### config.mk
export PLATFORM = ihp-sg13g2
export DESIGN_NAME = voice_allocator
export DESIGN_NICKNAME = d
export VERILOG_FILES = /design/src/rtl/music_pkg.sv /design/src/rtl/voice_envelope.sv /design/src/rtl/voice_allocator.sv
export SDC_FILE = /design/constraint.sdc
export NUM_CORES = 1
export LEC_CHECK = 0
export ABC_AREA = 1
export BUFFER_PORTS_ARGS = -buffer_cell sg13g2_buf_1
export CAP_MARGIN = 15
export CORE_MARGIN = 17
export CORE_UTILIZATION = 40
export CTS_CLUSTER_SIZE = 5
export DETAILED_ROUTE_END_ITERATION = 6
export PLACE_DENSITY_LB_ADDON = 0.1
export SLEW_MARGIN = 10
export SYNTH_ARGS = -nofsm -noshare
export SYNTH_HDL_FRONTEND = slang
export SYNTH_SLANG_ARGS = --single-unit
### constraint.sdc
create_clock -name clk -period 4.9 [get_ports clk]
set_input_delay 0.49 -clock clk [delete_from_list [all_inputs] [get_ports clk]]
set_output_delay 0.49 -clock clk [all_outputs]
set_load 0.05 [all_outputs]
### src/rtl/music_pkg.sv
// rtl/music_pkg.sv - shared types and sizes for the voice allocator and noteCore array
package music_pkg;

    localparam int NUM_TRACKS  = 2;
    localparam int PACKET_SIZE = 24;

    typedef logic [PACKET_SIZE-1:0] packetType;

    typedef enum logic [1:0] {
        IDLE    = 2'd0,
        ATTACK  = 2'd1,
        SUSTAIN = 2'd2,
        RELEASE = 2'd3
    } voiceState_t;

    typedef struct packed {
        logic        noteOn;
        logic [15:0] tuneWord;
        logic [7:0]  volume;
    } noteEvent_t;

endpackage

### src/rtl/voice_envelope.sv
// rtl/voice_envelope.sv - one voice: state, tune word and linear attack/release volume ramp
module voice_envelope
    import music_pkg::*;
#(
    parameter int ATTACK_STEP  = 8,
    parameter int RELEASE_STEP = 2
) (
    input  logic                   clk,
    input  logic                   reset,
    input  logic                   tick,
    input  logic                   cmd_load,
    input  logic                   cmd_retrig,
    input  logic                   cmd_release,
    input  logic [15:0]            cmd_tune,
    input  logic [7:0]             cmd_target,
    output logic [1:0]             state_o,
    output logic [PACKET_SIZE-1:0] packet_o
);

    localparam logic [8:0] A_STEP = 9'(ATTACK_STEP);
    localparam logic [8:0] R_STEP = 9'(RELEASE_STEP);

    voiceState_t state_q, state_d;
    logic [15:0] tune_q, tune_d;
    logic [7:0]  target_q, target_d;
    logic [7:0]  vol_q, vol_d;
    logic [8:0]  up_sum, down_sum, rel_sum, over;

    always_comb begin
        state_d  = state_q;
        tune_d   = tune_q;
        target_d = target_q;
        vol_d    = vol_q;
        up_sum   = {1'b0, vol_q} + A_STEP;
        down_sum = {1'b0, vol_q} - A_STEP;
        rel_sum  = {1'b0, vol_q} - R_STEP;
        over     = {1'b0, vol_q} - {1'b0, target_q};

        // an event on this voice takes priority and the voice skips any coincident tick
        if (cmd_load) begin
            tune_d   = cmd_tune;
            target_d = cmd_target;
            vol_d    = 8'd0;
            state_d  = ATTACK;
        end else if (cmd_retrig) begin
            target_d = cmd_target;
            state_d  = ATTACK;
        end else if (cmd_release) begin
            state_d  = RELEASE;
        end else if (tick) begin
            case (state_q)
                ATTACK: begin
                    if (vol_q < target_q) begin
                        if (up_sum >= {1'b0, target_q}) begin
                            vol_d   = target_q;
                            state_d = SUSTAIN;
                        end else begin
                            vol_d = up_sum[7:0];
                        end
                    end else if (vol_q > target_q) begin
                        if (over <= A_STEP) begin
                            vol_d   = target_q;
                            state_d = SUSTAIN;
                        end else begin
                            vol_d = down_sum[7:0];
                        end
                    end else begin
                        state_d = SUSTAIN;
                    end
                end
                RELEASE: begin
                    if ({1'b0, vol_q} <= R_STEP) begin
                        vol_d    = 8'd0;
                        tune_d   = 16'd0;
                        target_d = 8'd0;
                        state_d  = IDLE;
                    end else begin
                        vol_d = rel_sum[7:0];
                    end
                end
                default: ;
            endcase
        end
    end

    always_ff @(posedge clk or negedge reset) begin
        if (!reset) begin
            state_q  <= IDLE;
            tune_q   <= 16'd0;
            target_q <= 8'd0;
            vol_q    <= 8'd0;
        end else begin
            state_q  <= state_d;
            tune_q   <= tune_d;
            target_q <= target_d;
            vol_q    <= vol_d;
        end
    end

    assign state_o  = state_q;
    assign packet_o = (state_q == IDLE) ? '0 : {tune_q, vol_q};

endmodule

### src/rtl/voice_allocator.sv
// rtl/voice_allocator.sv - polyphonic note event scheduler with oldest-voice stealing
module voice_allocator
    import music_pkg::PACKET_SIZE, music_pkg::voiceState_t, music_pkg::noteEvent_t,
           music_pkg::IDLE, music_pkg::ATTACK, music_pkg::SUSTAIN;
#(
    parameter int NUM_TRACKS   = 2,
    parameter int RAMP_DIV     = 256,
    parameter int ATTACK_STEP  = 8,
    parameter int RELEASE_STEP = 2
) (
    input  logic                              clk,
    input  logic                              reset,
    input  logic                              evValid,
    output logic                              evReady,
    input  logic                              evNoteOn,
    input  logic [15:0]                       evTuneWord,
    input  logic [7:0]                        evVolume,
    output logic [NUM_TRACKS*PACKET_SIZE-1:0] notePackets,
    output logic [NUM_TRACKS-1:0]             voiceBusy,
    output logic                              stealPulse
);

    localparam int AGE_W = (NUM_TRACKS > 1) ? $clog2(NUM_TRACKS) : 1;
    localparam int CNT_W = $clog2(RAMP_DIV);
    localparam logic [AGE_W-1:0] AGE_MAX = AGE_W'(NUM_TRACKS - 1);

    typedef enum logic {
        EV_ACCEPT  = 1'b0,
        EV_PROCESS = 1'b1
    } evState_t;

    evState_t         ev_state_q, ev_state_d;
    logic             ev_ready_q, ev_ready_d;
    noteEvent_t       ev_q, ev_d;
    logic             steal_q, steal_d;
    logic [CNT_W-1:0] cnt_q, cnt_d;
    logic [AGE_W-1:0] age_q [NUM_TRACKS];
    logic [AGE_W-1:0] age_d [NUM_TRACKS];

    logic                  tick;
    logic                  note_on;
    logic [15:0]           ev_tune;
    logic [7:0]            ev_vol;
    logic [AGE_W-1:0]      old_age;
    logic [NUM_TRACKS-1:0] v_busy, hit_oh, idle_oh, rel_oh, old_oh, sel_oh;
    logic [NUM_TRACKS-1:0] cmd_load, cmd_retrig, cmd_release;
    logic [2*NUM_TRACKS-1:0] state_flat;
    voiceState_t           v_state [NUM_TRACKS];
    logic [15:0]           v_tune  [NUM_TRACKS];

    assign tick    = (cnt_q == CNT_W'(RAMP_DIV - 1));
    assign cnt_d   = cnt_q + CNT_W'(1);
    assign ev_tune = ev_q.tuneWord;
    assign ev_vol  = ev_q.volume;
    assign note_on = ev_q.noteOn && (ev_q.volume != 8'd0);

    // per-voice candidates: retrigger hit, free voice, note-off target, oldest voice
    always_comb begin
        hit_oh  = '0;
        idle_oh = '0;
        rel_oh  = '0;
        old_oh  = '0;
        old_age = '0;
        v_busy  = '0;
        for (int i = 0; i < NUM_TRACKS; i++) begin
            v_state[i] = voiceState_t'(state_flat[2*i +: 2]);
            v_tune[i]  = notePackets[PACKET_SIZE*i + 8 +: 16];
            v_busy[i]  = (v_state[i] != IDLE);
            if (v_busy[i] && v_tune[i] == ev_tune && hit_oh == '0)
                hit_oh[i] = 1'b1;
            if (!v_busy[i] && idle_oh == '0)
                idle_oh[i] = 1'b1;
            if ((v_state[i] == ATTACK || v_state[i] == SUSTAIN) && v_tune[i] == ev_tune
                && rel_oh == '0)
                rel_oh[i] = 1'b1;
            if (old_oh == '0 || age_q[i] > old_age) begin
                old_oh    = '0;
                old_oh[i] = 1'b1;
                old_age   = age_q[i];
            end
        end
        if (hit_oh != '0)
            sel_oh = hit_oh;
        else if (idle_oh != '0)
            sel_oh = idle_oh;
        else
            sel_oh = old_oh;
    end

    always_comb begin
        ev_state_d  = ev_state_q;
        ev_ready_d  = ev_ready_q;
        ev_d        = ev_q;
        steal_d     = 1'b0;
        age_d       = age_q;
        cmd_load    = '0;
        cmd_retrig  = '0;
        cmd_release = '0;
        if (ev_state_q == EV_ACCEPT) begin
            ev_ready_d = 1'b1;
            if (evValid && ev_ready_q) begin
                ev_d.noteOn   = evNoteOn;
                ev_d.tuneWord = evTuneWord;
                ev_d.volume   = evVolume;
                ev_state_d    = EV_PROCESS;
                ev_ready_d    = 1'b0;
            end
        end else begin
            ev_state_d = EV_ACCEPT;
            ev_ready_d = 1'b1;
            if (note_on) begin
                cmd_retrig = hit_oh;
                cmd_load   = (hit_oh == '0) ? sel_oh : '0;
                steal_d    = (hit_oh == '0) && (idle_oh == '0);
                for (int i = 0; i < NUM_TRACKS; i++) begin
                    if (sel_oh[i])
                        age_d[i] = '0;
                    else if (v_busy[i] && age_q[i] != AGE_MAX)
                        age_d[i] = age_q[i] + AGE_W'(1);
                end
            end else begin
                cmd_release = rel_oh;
            end
        end
    end

    always_ff @(posedge clk or negedge reset) begin
        if (!reset) begin
            ev_state_q <= EV_ACCEPT;
            ev_ready_q <= 1'b0;
            ev_q       <= '0;
            steal_q    <= 1'b0;
            cnt_q      <= '0;
            for (int i = 0; i < NUM_TRACKS; i++)
                age_q[i] <= '0;
        end else begin
            ev_state_q <= ev_state_d;
            ev_ready_q <= ev_ready_d;
            ev_q       <= ev_d;
            steal_q    <= steal_d;
            cnt_q      <= cnt_d;
            for (int i = 0; i < NUM_TRACKS; i++)
                age_q[i] <= age_d[i];
        end
    end

    voice_envelope #(
        .ATTACK_STEP (ATTACK_STEP),
        .RELEASE_STEP(RELEASE_STEP)
    ) u_voice [NUM_TRACKS-1:0] (
        .clk        (clk),
        .reset      (reset),
        .tick       (tick),
        .cmd_load   (cmd_load),
        .cmd_retrig (cmd_retrig),
        .cmd_release(cmd_release),
        .cmd_tune   (ev_tune),
        .cmd_target (ev_vol),
        .state_o    (state_flat),
        .packet_o   (notePackets)
    );

    assign voiceBusy  = v_busy;
    assign evReady    = ev_ready_q;
    assign stealPulse = steal_q;

endmodule
==> results.txt, run 1 <==
----------------------------------------------------
[Power]
  Post-route total power ... 0.00461 W
  Cell area power density ... 339 mW/mm^2
  Worst IR Drop VDD ... 5.09 mV
  Reported leakage power ... 1060 nW

[Critical path]
  Type of element capturing the critical path ... flip-flop
  Reg-to-reg endpoint ... u_voice[1].tune_q[1]
  Crit. Startpoint ... u_voice[0].state_o[0]
  Register-to-register setup slack ... 2.29 ns
  Worst reg2reg path startpoint ... u_voice[0].state_o[0]
  Type of the worst setup path ... reg2reg
  Depth of the worst register-to-register path ... 17
  Critical Path Start Type ... flip-flop
  Critical Path RT ... 5.07 ns
  Endpoint arrival time on the critical path ... 2.77 ns
  Largest driver fanout on the critical path ... 8

[STA]
  Number of max-fanout violations in the final report ... 1
  Achievable Freq ... 0.383 GHz
  Final setup violation count ... 0
  Final Hold Viols ... 0
  Number of slew-limit violations in the final report ... 0
  Slew at the pin with the worst max-slew slack ... 0.375 ns
  Final Cycle Share ... 53.2%
  Tmin final ... 2.61 ns
  Relative slew slack ... 85.1%
  Worst setup skew after layout ... 0.00499 ns
  RSZ-0062 raised after global routing ... false
  Final-layout setup total negative slack ... 0 ns

[Worst hold path]
  Worst hold stages ... 1
  Worst hold endpoint ... cnt_q[0]
  Worst hold path class ... reg2reg
  Origin of the worst min-delay path ... cnt_q[0]

[Placed design]
  IO Port Bufs ... 79
  Last weighted congestion value of the routability-driven placer ... 0.521
  Area after detailed placement ... 0.0128 mm^2
  Detail Placement HPWL ... 22100 um

[Outcome]
  Outcome ... complete, but fails checks
  Failing checks ... max-fanout violations

[Clock network]
  Master cell of the clock root buffer ... buf_8
  Source-to-sink clock delay at the later pin of the worst-skew pair ... 0.30 ns
  # Post-CTS Setup Buffers ... 0
  CTS tree ... done
  Count of clock tree sinks ... 106
  Resized cells post-CTS ... 0
  Clock-pin slew reported for the worst setup and hold paths after clock tree synthesis ... 0.03 ns
  Total clock buffers created by CTS ... 17
  Hold bufs inserted after CTS ... 0
  Maximum clock path buffer count ... 2
  H-tree depth ... 4

[Cells and area]
  Most used cells in the layout excluding fill and tap cells ... nand2_1, nor2_1, inv_1
  Design area ... 0.0136 mm^2
  Layout cell share with drive strength beyond 1 ... 5.73%
  Final Core Density ... 45.6%
  Syn-to-layout area delta ... 10.1%
  Most common cell after layout, fill and taps aside ... nand2_1
  Fill cell total of the finished layout ... 1888
  ANT cells ... 0
  Number of nets at the end of the flow ... 1089

[Routing]
  Drt first pass iters ... 4
  Initial drt markers ... 330
  Detail Route Antenna Nets ... 0
  Routed Wire Length ... 27400 um
  Total vias in the final route ... 6381
  Total Metal3 wirelength after detailed routing ... 12800 um
  Average wire length per cell after detail routing ... 25.7 um
  Number of design rule violations left after detail routing ... 0
  Routed via count divided by cell count ... 5.99
  Total routed wire length on the Metal2 layer ... 14000 um
  Wire length on Metal4 ... 611 um

[Global route]
  GRT Residual Overflow ... 0
  Number of global-route vias before repair ... 6704
  Wire length of the first global-routing pass ... 42900 um
  Pin count of the biggest net entering global routing ... 17
  Overall routing resource usage ... 8.39%
  Number of antenna violations at the first check in global routing ... 0

[Die]
  Top-level I/O count ... 80
  Die footprint ... 0.0439 mm^2
  Effective utilization at floorplan ... 41.4%
  Num tapcells ... 0
  Die span in x ... 210 um
  Chip height ... 210 um
  Cell Rows ... 45
  Area of the core region ... 0.0298 mm^2

[Yosys]
  Top cell type's share of synthesized area ... 42.1%
  Count of different cell masters after synthesis ... 33
  Biggest area consumer among synthesized cells ... dfrbpq_1
  Mean cell area of the mapped netlist ... 12.9 um^2
  Leading cell types by total area after synthesis ... dfrbpq_1, nand2_1, nor2_1
  Synth Cell Area ... 0.0123 mm^2
  Prevailing post-synth register cell ... dfrbpq_1
  Sequential area share after synthesis ... 42.1%
  Yosys warning total ... 1
  Post-synthesis cell count ... 954
  Flops & latches, synth ... 106
  Post-synth net total ... 982

[Run]
  Total of max-cap violations ... 0

----------------------------------------------------
[cell families (layout without fill, tap and decap cells)]
logic type / after synthesis / after routing / share of synthesized area [%]
simple gates: 490 / 490 / 32.1
buf+inv: 163 / 274 / 9.33
compound gates: 160 / 160 / 12.1
flops: 106 / 106 / 42.1
xor+xnor: 27 / 27 / 3.18
mux: 8 / 8 / 1.18
[synthesized netlist by cell type (6+ instances only)]
cell	number
nand2_1	183
nor2_1	157
inv_1	121
dfrbpq_1	106
o21ai_1	77
a21oi_1	65
nand3_1	38
nor3_1	24
xnor2_1	23
nor2b_1	21
a22oi_1	13
buf_1	13
nand2_2	13
nor2_2	12
nand2b_1	10
nor4_1	9
buf_8	8
mux2_1	8
nand4_1	8
buf_2	7
inv_2	6
[state kept, by name (all words and copies together), names as in the netlist]
signal	cells
age_q	2
cnt_q	8
evReady	1
ev_q	1
ev_state_q	1
ev_tune	16
ev_vol	8
stealPulse	1
u_voice.state_o	4
u_voice.target_q	16
u_voice.tune_q	32
u_voice.vol_q	16
[metrics by stage]
step | cells | worst slack, ns | hold WS, ns
2_1_floorplan | 954 | 2.92 | 0.246
3_3_place_gp | 1042 | 2.44 | 0.265
3_5_place_dp | 1042 | 2.28 | 0.267
4_1_cts | 1065 | 2.27 | 0.277
5_1_grt | 1065 | 2.05 | 0.284
6_report | 1065 | 2.29 | 0.268
[how the worst max path moves through the flow]
| stage | end | slack (ns) | depth (start not counted) |
|---|---|---|---|
| after floorplan | u_voice[1].tune_q[10] | 2.92 | 14 |
| after global placement | u_voice[1].tune_q[10] | 2.44 | 17 |
| after detailed placement | u_voice[1].tune_q[14] | 2.28 | 17 |
| after CTS | u_voice[1].tune_q[14] | 2.27 | 17 |
| after global routing | u_voice[1].tune_q[11] | 2.05 | 17 |
| final | u_voice[1].tune_q[1] | 2.29 | 17 |
[area by class of cell]
class                           instances  area (um^2)  share of cell area [%]
Inverter                              131          746                    5.49
Clock buffer                           17          749                    5.52
Clock inverter                          6         32.7                   0.240
Multi-Input combinational cell        685         5990                    44.1
Timing Repair Buffer                  120          871                    6.41
Sequential cell                       106         5190                    38.2
[worst max-delay path, cell delays in order (launching register included)]
cell	delay, ns
dfrbpq_1	0.21
nor2_2	0.14
buf_1	0.18
buf_1	0.21
nor2b_1	0.09
xnor2_1	0.08
nand2_1	0.06
nor4_1	0.12
nand3_1	0.26
nand2_2	0.12
nor3_2	0.09
inv_1	0.08
buf_1	0.17
a21o_1	0.19
buf_1	0.15
buf_1	0.19
nand2_1	0.08
o21ai_1	0.05
[per-layer routing]
layer / track usage, % / up-vias / part of all wire, %
Metal4: 0 / 0 / 2.2
Metal2: 20.3 / 2936 / 51
Metal5: 0 / - / 0
Metal3: 14.0 / 98 / 47
Metal1: - / 3347 / -
[where the power goes]
group	internal, W	switching, W	total (W)
clock	0.000493	0.000263	0.000757
combinational	0.000620	0.00146	0.00208
sequential	0.00158	0.000183	0.00177
No activity file was read; power rests on OpenSTA's default activity.
==> inputs of run 2 (changes only) <==
==> constraint.sdc (replaced) <==
create_clock -name clk -period 2.2 [get_ports clk]
set_input_delay 0.22 -clock clk [delete_from_list [all_inputs] [get_ports clk]]
set_output_delay 0.22 -clock clk [all_outputs]
set_load 0.05 [all_outputs]
==> results.txt, run 2 (synthesis results as in run 1) <==
----------------------------------------------------
[STA]
  Relative slew slack ... 87.7%
  Tmin final ... 2.00 ns
  Worst setup skew after layout ... 0.00666 ns
  Final Cycle Share ... 91.0%
  Number of max-fanout violations in the final report ... 1
  Slew at the pin with the worst max-slew slack ... 0.308 ns
  Final Hold Viols ... 0
  Final setup slack of the worst path ... 0.198 ns
  Final setup violation count ... 0
  Number of slew-limit violations in the final report ... 0
  Final-layout setup total negative slack ... 0 ns
  RSZ-0062 raised after global routing ... false
  Achievable Freq ... 0.500 GHz

[Clock network]
  Master cell of the clock root buffer ... buf_8
  Source-to-sink clock delay at the later pin of the worst-skew pair ... 0.30 ns
  Clock-pin slew reported for the worst setup and hold paths after clock tree synthesis ... 0.03 ns
  # Post-CTS Setup Buffers ... 0
  Hold bufs inserted after CTS ... 0
  Total clock buffers created by CTS ... 17
  Resized cells post-CTS ... 0
  Count of clock tree sinks ... 106
  Maximum clock path buffer count ... 2
  CTS tree ... done
  H-tree depth ... 4

[Routing]
  Detail Route Antenna Nets ... 0
  Total vias in the final route ... 6456
  Number of design rule violations left after detail routing ... 0
  Wire length on Metal4 ... 655 um
  Total routed wire length on the Metal2 layer ... 14200 um
  Total Metal3 wirelength after detailed routing ... 12800 um
  Drt first pass iters ... 5
  Routed via count divided by cell count ... 5.98
  Routed Wire Length ... 27600 um
  Initial drt markers ... 342
  Average wire length per cell after detail routing ... 25.6 um

[Power]
  Cell area power density ... 750 mW/mm^2
  Worst IR Drop VDD ... 8.82 mV
  Reported leakage power ... 1050 nW

[Die]
  Cell Rows ... 45
  Effective utilization at floorplan ... 41.4%
  Area of the core region ... 0.0298 mm^2
  Die footprint ... 0.0439 mm^2
  Chip height ... 210 um
  Die span in x ... 210 um
  Top-level I/O count ... 80
  Num tapcells ... 0

[Cells and area]
  Layout cell share with drive strength beyond 1 ... 6.39%
  Number of non-filler instances in the completed layout ... 1080
  Max reg flops ... 32
  Syn-to-layout area delta ... 11.4%
  Fill cell total of the finished layout ... 1906
  Most common cell after layout, fill and taps aside ... nand2_1
  ANT cells ... 0
  Most used cells in the layout excluding fill and tap cells ... nand2_1, nor2_1, inv_1, buf_1, dfrbpq_1
  Number of nets at the end of the flow ... 1104
  Register containing the most flip-flops in the final layout ... u_voice.tune_q

[Global route]
  Pin count of the biggest net entering global routing ... 17
  Number of global-route vias before repair ... 6682
  Overall routing resource usage ... 8.40%
  Wire length of the first global-routing pass ... 42800 um
  Number of antenna violations at the first check in global routing ... 0
  GRT Residual Overflow ... 0

[Critical path]
  Critical path's top delay family ... simple AND/OR/NAND/NOR gates
  Critical path's slowest cell ... dfrbpq_1
  Critical path cell sequence ... nor2_2 -> buf_8 -> buf_1 -> nor3_1 -> nor2_1 -> nand3_1 -> nor4_1 -> nand2_1 -> nor2b_2 -> nand3_1 -> nand2_2 -> a21o_1 -> buf_1 -> nand2_1 -> o21ai_1
  Type of element capturing the critical path ... flip-flop
  Highest cell delay on the worst timing path ... 0.21 ns
  Bufs and invs on worst path ... 3
  Critical Path Start Type ... flip-flop
  Endpoint arrival time on the critical path ... 2.17 ns
  Type of the worst setup path ... reg2reg
  Critical Path RT ... 2.37 ns
  Largest driver fanout on the critical path ... 8

[Placed design]
  IO Port Bufs ... 79
  Placed insts ... 1056
  Detail Placement HPWL ... 22700 um
  Minimum setup slack after placement ... 0.105 ns
  Last weighted congestion value of the routability-driven placer ... 0.516

[Outcome]
  Outcome ... complete, but fails checks
  Failing checks ... max-fanout violations

[Run]
  Total of max-cap violations ... 0

[Worst hold path]
  Worst hold path class ... in2reg

----------------------------------------------------
## run 2: cell type report
type | instances | area (um^2) | area share, %
clock inverters | 6 | 32.7 | 0.238
clock buffers | 17 | 749 | 5.45
inverters | 131 | 746 | 5.43
repair buffers | 135 | 1030 | 7.49
multi-input cells | 685 | 5990 | 43.6
flip-flops and latches | 106 | 5190 | 37.8
## run 2: where the power goes
group / internal (W) / switching [W]
clock: 0.00110 / 0.000576
sequential: 0.00352 / 0.000413
combinational: 0.00143 / 0.00327
total: 0.00605 / 0.00426
## run 2: worst paths after layout
check,start,endpoint,slack (ns),cells after the start
max,u_voice[1].state_o[0],u_voice[1].tune_q[15],0.20,15
min,evTuneWord[12],ev_tune[12],0.09,3
max reg2reg,u_voice[1].state_o[0],u_voice[1].tune_q[15],0.20,15
min reg2reg,cnt_q[0],cnt_q[0],0.26,1
max in group asynchronous,reset,u_voice[0].tune_q[0],1.35,3
min in group asynchronous,reset,ev_tune[14],0.28,1
## run 2: routing by layer
metal / GRT usage (%) / part of all wire, %
Metal3: 13.9 / 46
Metal4: 0 / 2.4
Metal5: 0 / 0
Metal2: 20.5 / 51
## run 2: tightest hold or removal path, cell delays in order
cell and delay [ns]:
buf_1 0.05, nor2_1 0.06, a21oi_1 0.03
## run 2: per-stage QoR
step           hold slack, ns  area [um^2]  util [%]  power (W)
2_1_floorplan           0.246        12300         -    0.00752
3_3_place_gp            0.263        12900      43.4    0.00867
3_5_place_dp            0.261        12900      43.4    0.00866
4_1_cts                0.0704        13700      46.1     0.0104
5_1_grt                0.0731        13700      46.1     0.0110
6_report               0.0939        13700      46.1     0.0103
==> inputs of run 3 (changes only) <==
--- a/config.mk
+++ b/config.mk
@@ -12,7 +12,7 @@
 export CORE_UTILIZATION = 40
 export CTS_CLUSTER_SIZE = 5
 export DETAILED_ROUTE_END_ITERATION = 6
-export PLACE_DENSITY_LB_ADDON = 0.1
+export PLACE_DENSITY = 0.61
 export SLEW_MARGIN = 10
 export SYNTH_ARGS = -nofsm -noshare
 export SYNTH_HDL_FRONTEND = slang
==> results.txt, run 3 (synthesis results as in run 1) <==
----------------------------------------------------
[Outcome]
  Outcome ... complete, but fails checks
  Failing checks ... max-fanout violations

[Clock network]
  Maximum clock path buffer count ... 2
  Count of clock tree sinks ... 106
  Hold bufs inserted after CTS ... 0
  H-tree depth ... 4
  CTS tree ... done
  Total clock buffers created by CTS ... 17
  Source-to-sink clock delay at the later pin of the worst-skew pair ... 0.30 ns
  Clock-pin slew reported for the worst setup and hold paths after clock tree synthesis ... 0.03 ns
  Master cell of the clock root buffer ... buf_8

[Cells and area]
  Register containing the most flip-flops in the final layout ... u_voice.tune_q
  Syn-to-layout area delta ... 11.7%
  ANT cells ... 0
  Most used cells in the layout excluding fill and tap cells ... nand2_1, nor2_1, inv_1
  Most common cell after layout, fill and taps aside ... nand2_1
  Design area ... 0.0138 mm^2
  Number of nets at the end of the flow ... 1105
  Layout cell share with drive strength beyond 1 ... 7.12%
  Max reg flops ... 32

[Global route]
  Number of global-route vias before repair ... 6446
  Pin count of the biggest net entering global routing ... 17
  GRT Residual Overflow ... 0
  Number of antenna violations at the first check in global routing ... 0
  Wire length of the first global-routing pass ... 41800 um
  Overall routing resource usage ... 8.16%

[Routing]
  Drt first pass iters ... 5
  Initial drt markers ... 282
  Detail Route Antenna Nets ... 0
  Total vias in the final route ... 6466
  Routed via count divided by cell count ... 5.98
  Number of design rule violations left after detail routing ... 0
  Routed Wire Length ... 26700 um
  Average wire length per cell after detail routing ... 24.7 um

[Critical path]
  Endpoint arrival time on the critical path ... 2.17 ns
  Depth of the worst register-to-register path ... 18
  Register-to-register setup slack ... 0.19 ns
  Largest driver fanout on the critical path ... 6
  Type of the worst setup path ... reg2reg
  Worst reg2reg path startpoint ... u_voice[0].state_o[0]
  Reg-to-reg endpoint ... u_voice[0].vol_q[0]
  Critical Path RT ... 2.37 ns
  Critical Path Start Type ... flip-flop
  Type of element capturing the critical path ... flip-flop

[Die]
  Chip height ... 210 um
  Num tapcells ... 0
  Top-level I/O count ... 80
  Cell Rows ... 45
  Die footprint ... 0.0439 mm^2
  Area of the core region ... 0.0298 mm^2
  Die span in x ... 210 um
  Effective utilization at floorplan ... 41.4%

[STA]
  Worst setup skew after layout ... 0.00749 ns
  Final setup violation count ... 0
  Final setup slack of the worst path ... 0.192 ns
  Final Cycle Share ... 91.3%
  Tmin final ... 2.01 ns
  Relative slew slack ... 79.9%
  Final-layout setup total negative slack ... 0 ns
  Achievable Freq ... 0.498 GHz
  Number of slew-limit violations in the final report ... 0
  Number of max-fanout violations in the final report ... 1
  RSZ-0062 raised after global routing ... false
  Final Hold Viols ... 0
  Slew at the pin with the worst max-slew slack ... 0.503 ns

[Run]
  Total of max-cap violations ... 0

[Placed design]
  Last weighted congestion value of the routability-driven placer ... 0.533
  Minimum setup slack after placement ... 0.187 ns
  IO Port Bufs ... 79
  Detail Placement HPWL ... 21900 um
  Area after detailed placement ... 0.0129 mm^2

[Worst hold path]
  Origin of the worst min-delay path ... evTuneWord[1]
  Worst hold path class ... in2reg
  Worst hold endpoint ... ev_tune[1]
  Worst hold stages ... 3

[Power]
  Worst IR Drop VDD ... 10.1 mV
  Reported leakage power ... 1050 nW
  Cell area power density ... 747 mW/mm^2

----------------------------------------------------
==> run 3: cell types whose count changed in the layout (fill, tap and decap cells not counted), sizes merged <==
| cell | before | now |
|---|---|---|
| buf | 152 | 153 |
==> run 3: repair_timing <==
item / in CTS / in global routing
setup buffers: 0 / 4
setup endpoints to repair: 0 / 50
endpoints found under the hold margin: 0 / 0
resized for setup: 0 / 6
==> run 3: through the flow <==
stage / std cells / util [%] / hold slack (ns) / power [W]
floorplan: 954 / - / 0.246 / 0.00752
global placement: 1054 / 43.3 / 0.259 / 0.00861
detailed placement: 1054 / 43.3 / 0.261 / 0.00862
CTS: 1077 / 46.0 / 0.0678 / 0.0103
global route: 1081 / 46.2 / 0.0714 / 0.0110
finish: 1081 / 46.2 / 0.0937 / 0.0103
==> run 3: area by class of cell <==
type | instances | area (um^2)
Clock buffer | 17 | 749
Sequential cell | 106 | 5190
Clock inverter | 6 | 32.7
Multi-Input combinational cell | 685 | 6010
Fill cell | 1879 | 16000
Inverter | 131 | 746
Timing Repair Buffer | 136 | 1040
==> run 3: power by group <==
group | total, W | internal, W | switching (W)
Combinational | 0.00470 | 0.00143 | 0.00326
Clock | 0.00165 | 0.00110 | 0.000557
Sequential | 0.00393 | 0.00352 | 0.000409
==> run 3: worst max-delay path: stages, from the launching register on <==
cell and delay (ns):
dfrbpq_1 0.22, nor2_2 0.10, buf_1 0.14, nor2b_1 0.12, xnor2_1 0.11, inv_1 0.04
nand2_1 0.04, nor2_1 0.04, nand3_1 0.04, buf_4 0.11, nand2_2 0.08, nor3_2 0.20
buf_4 0.16, inv_4 0.03, nand2_2 0.03, nand2_2 0.11, nor2_2 0.14, nand2_2 0.07
o21ai_1 0.10
==> run 3: worst max-delay path by stage <==
| stage | cells past startpoint | endpoint | slack (ns) | from |
|---|---|---|---|---|
| 4_1_cts | 17 | u_voice[1].vol_q[6] | 0.16 | u_voice[0].state_o[0] |
| 5_1_grt | 16 | u_voice[0].vol_q[0] | 0.01 | u_voice[1].state_o[0] |
| 2_1_floorplan | 14 | u_voice[1].tune_q[10] | 0.22 | u_voice[1].state_o[0] |
| 6_report | 18 | u_voice[0].vol_q[0] | 0.19 | u_voice[0].state_o[0] |
| 3_5_place_dp | 16 | u_voice[1].vol_q[0] | 0.19 | u_voice[0].state_o[0] |
| 3_3_place_gp | 14 | u_voice[1].tune_q[12] | 0.22 | u_voice[1].state_o[0] |
==> run 3: metal layers <==
metal	wire, um	track usage [%]
Metal5	0	0
Metal4	1110	0.371
Metal3	12400	13.5
Metal2	13200	19.5
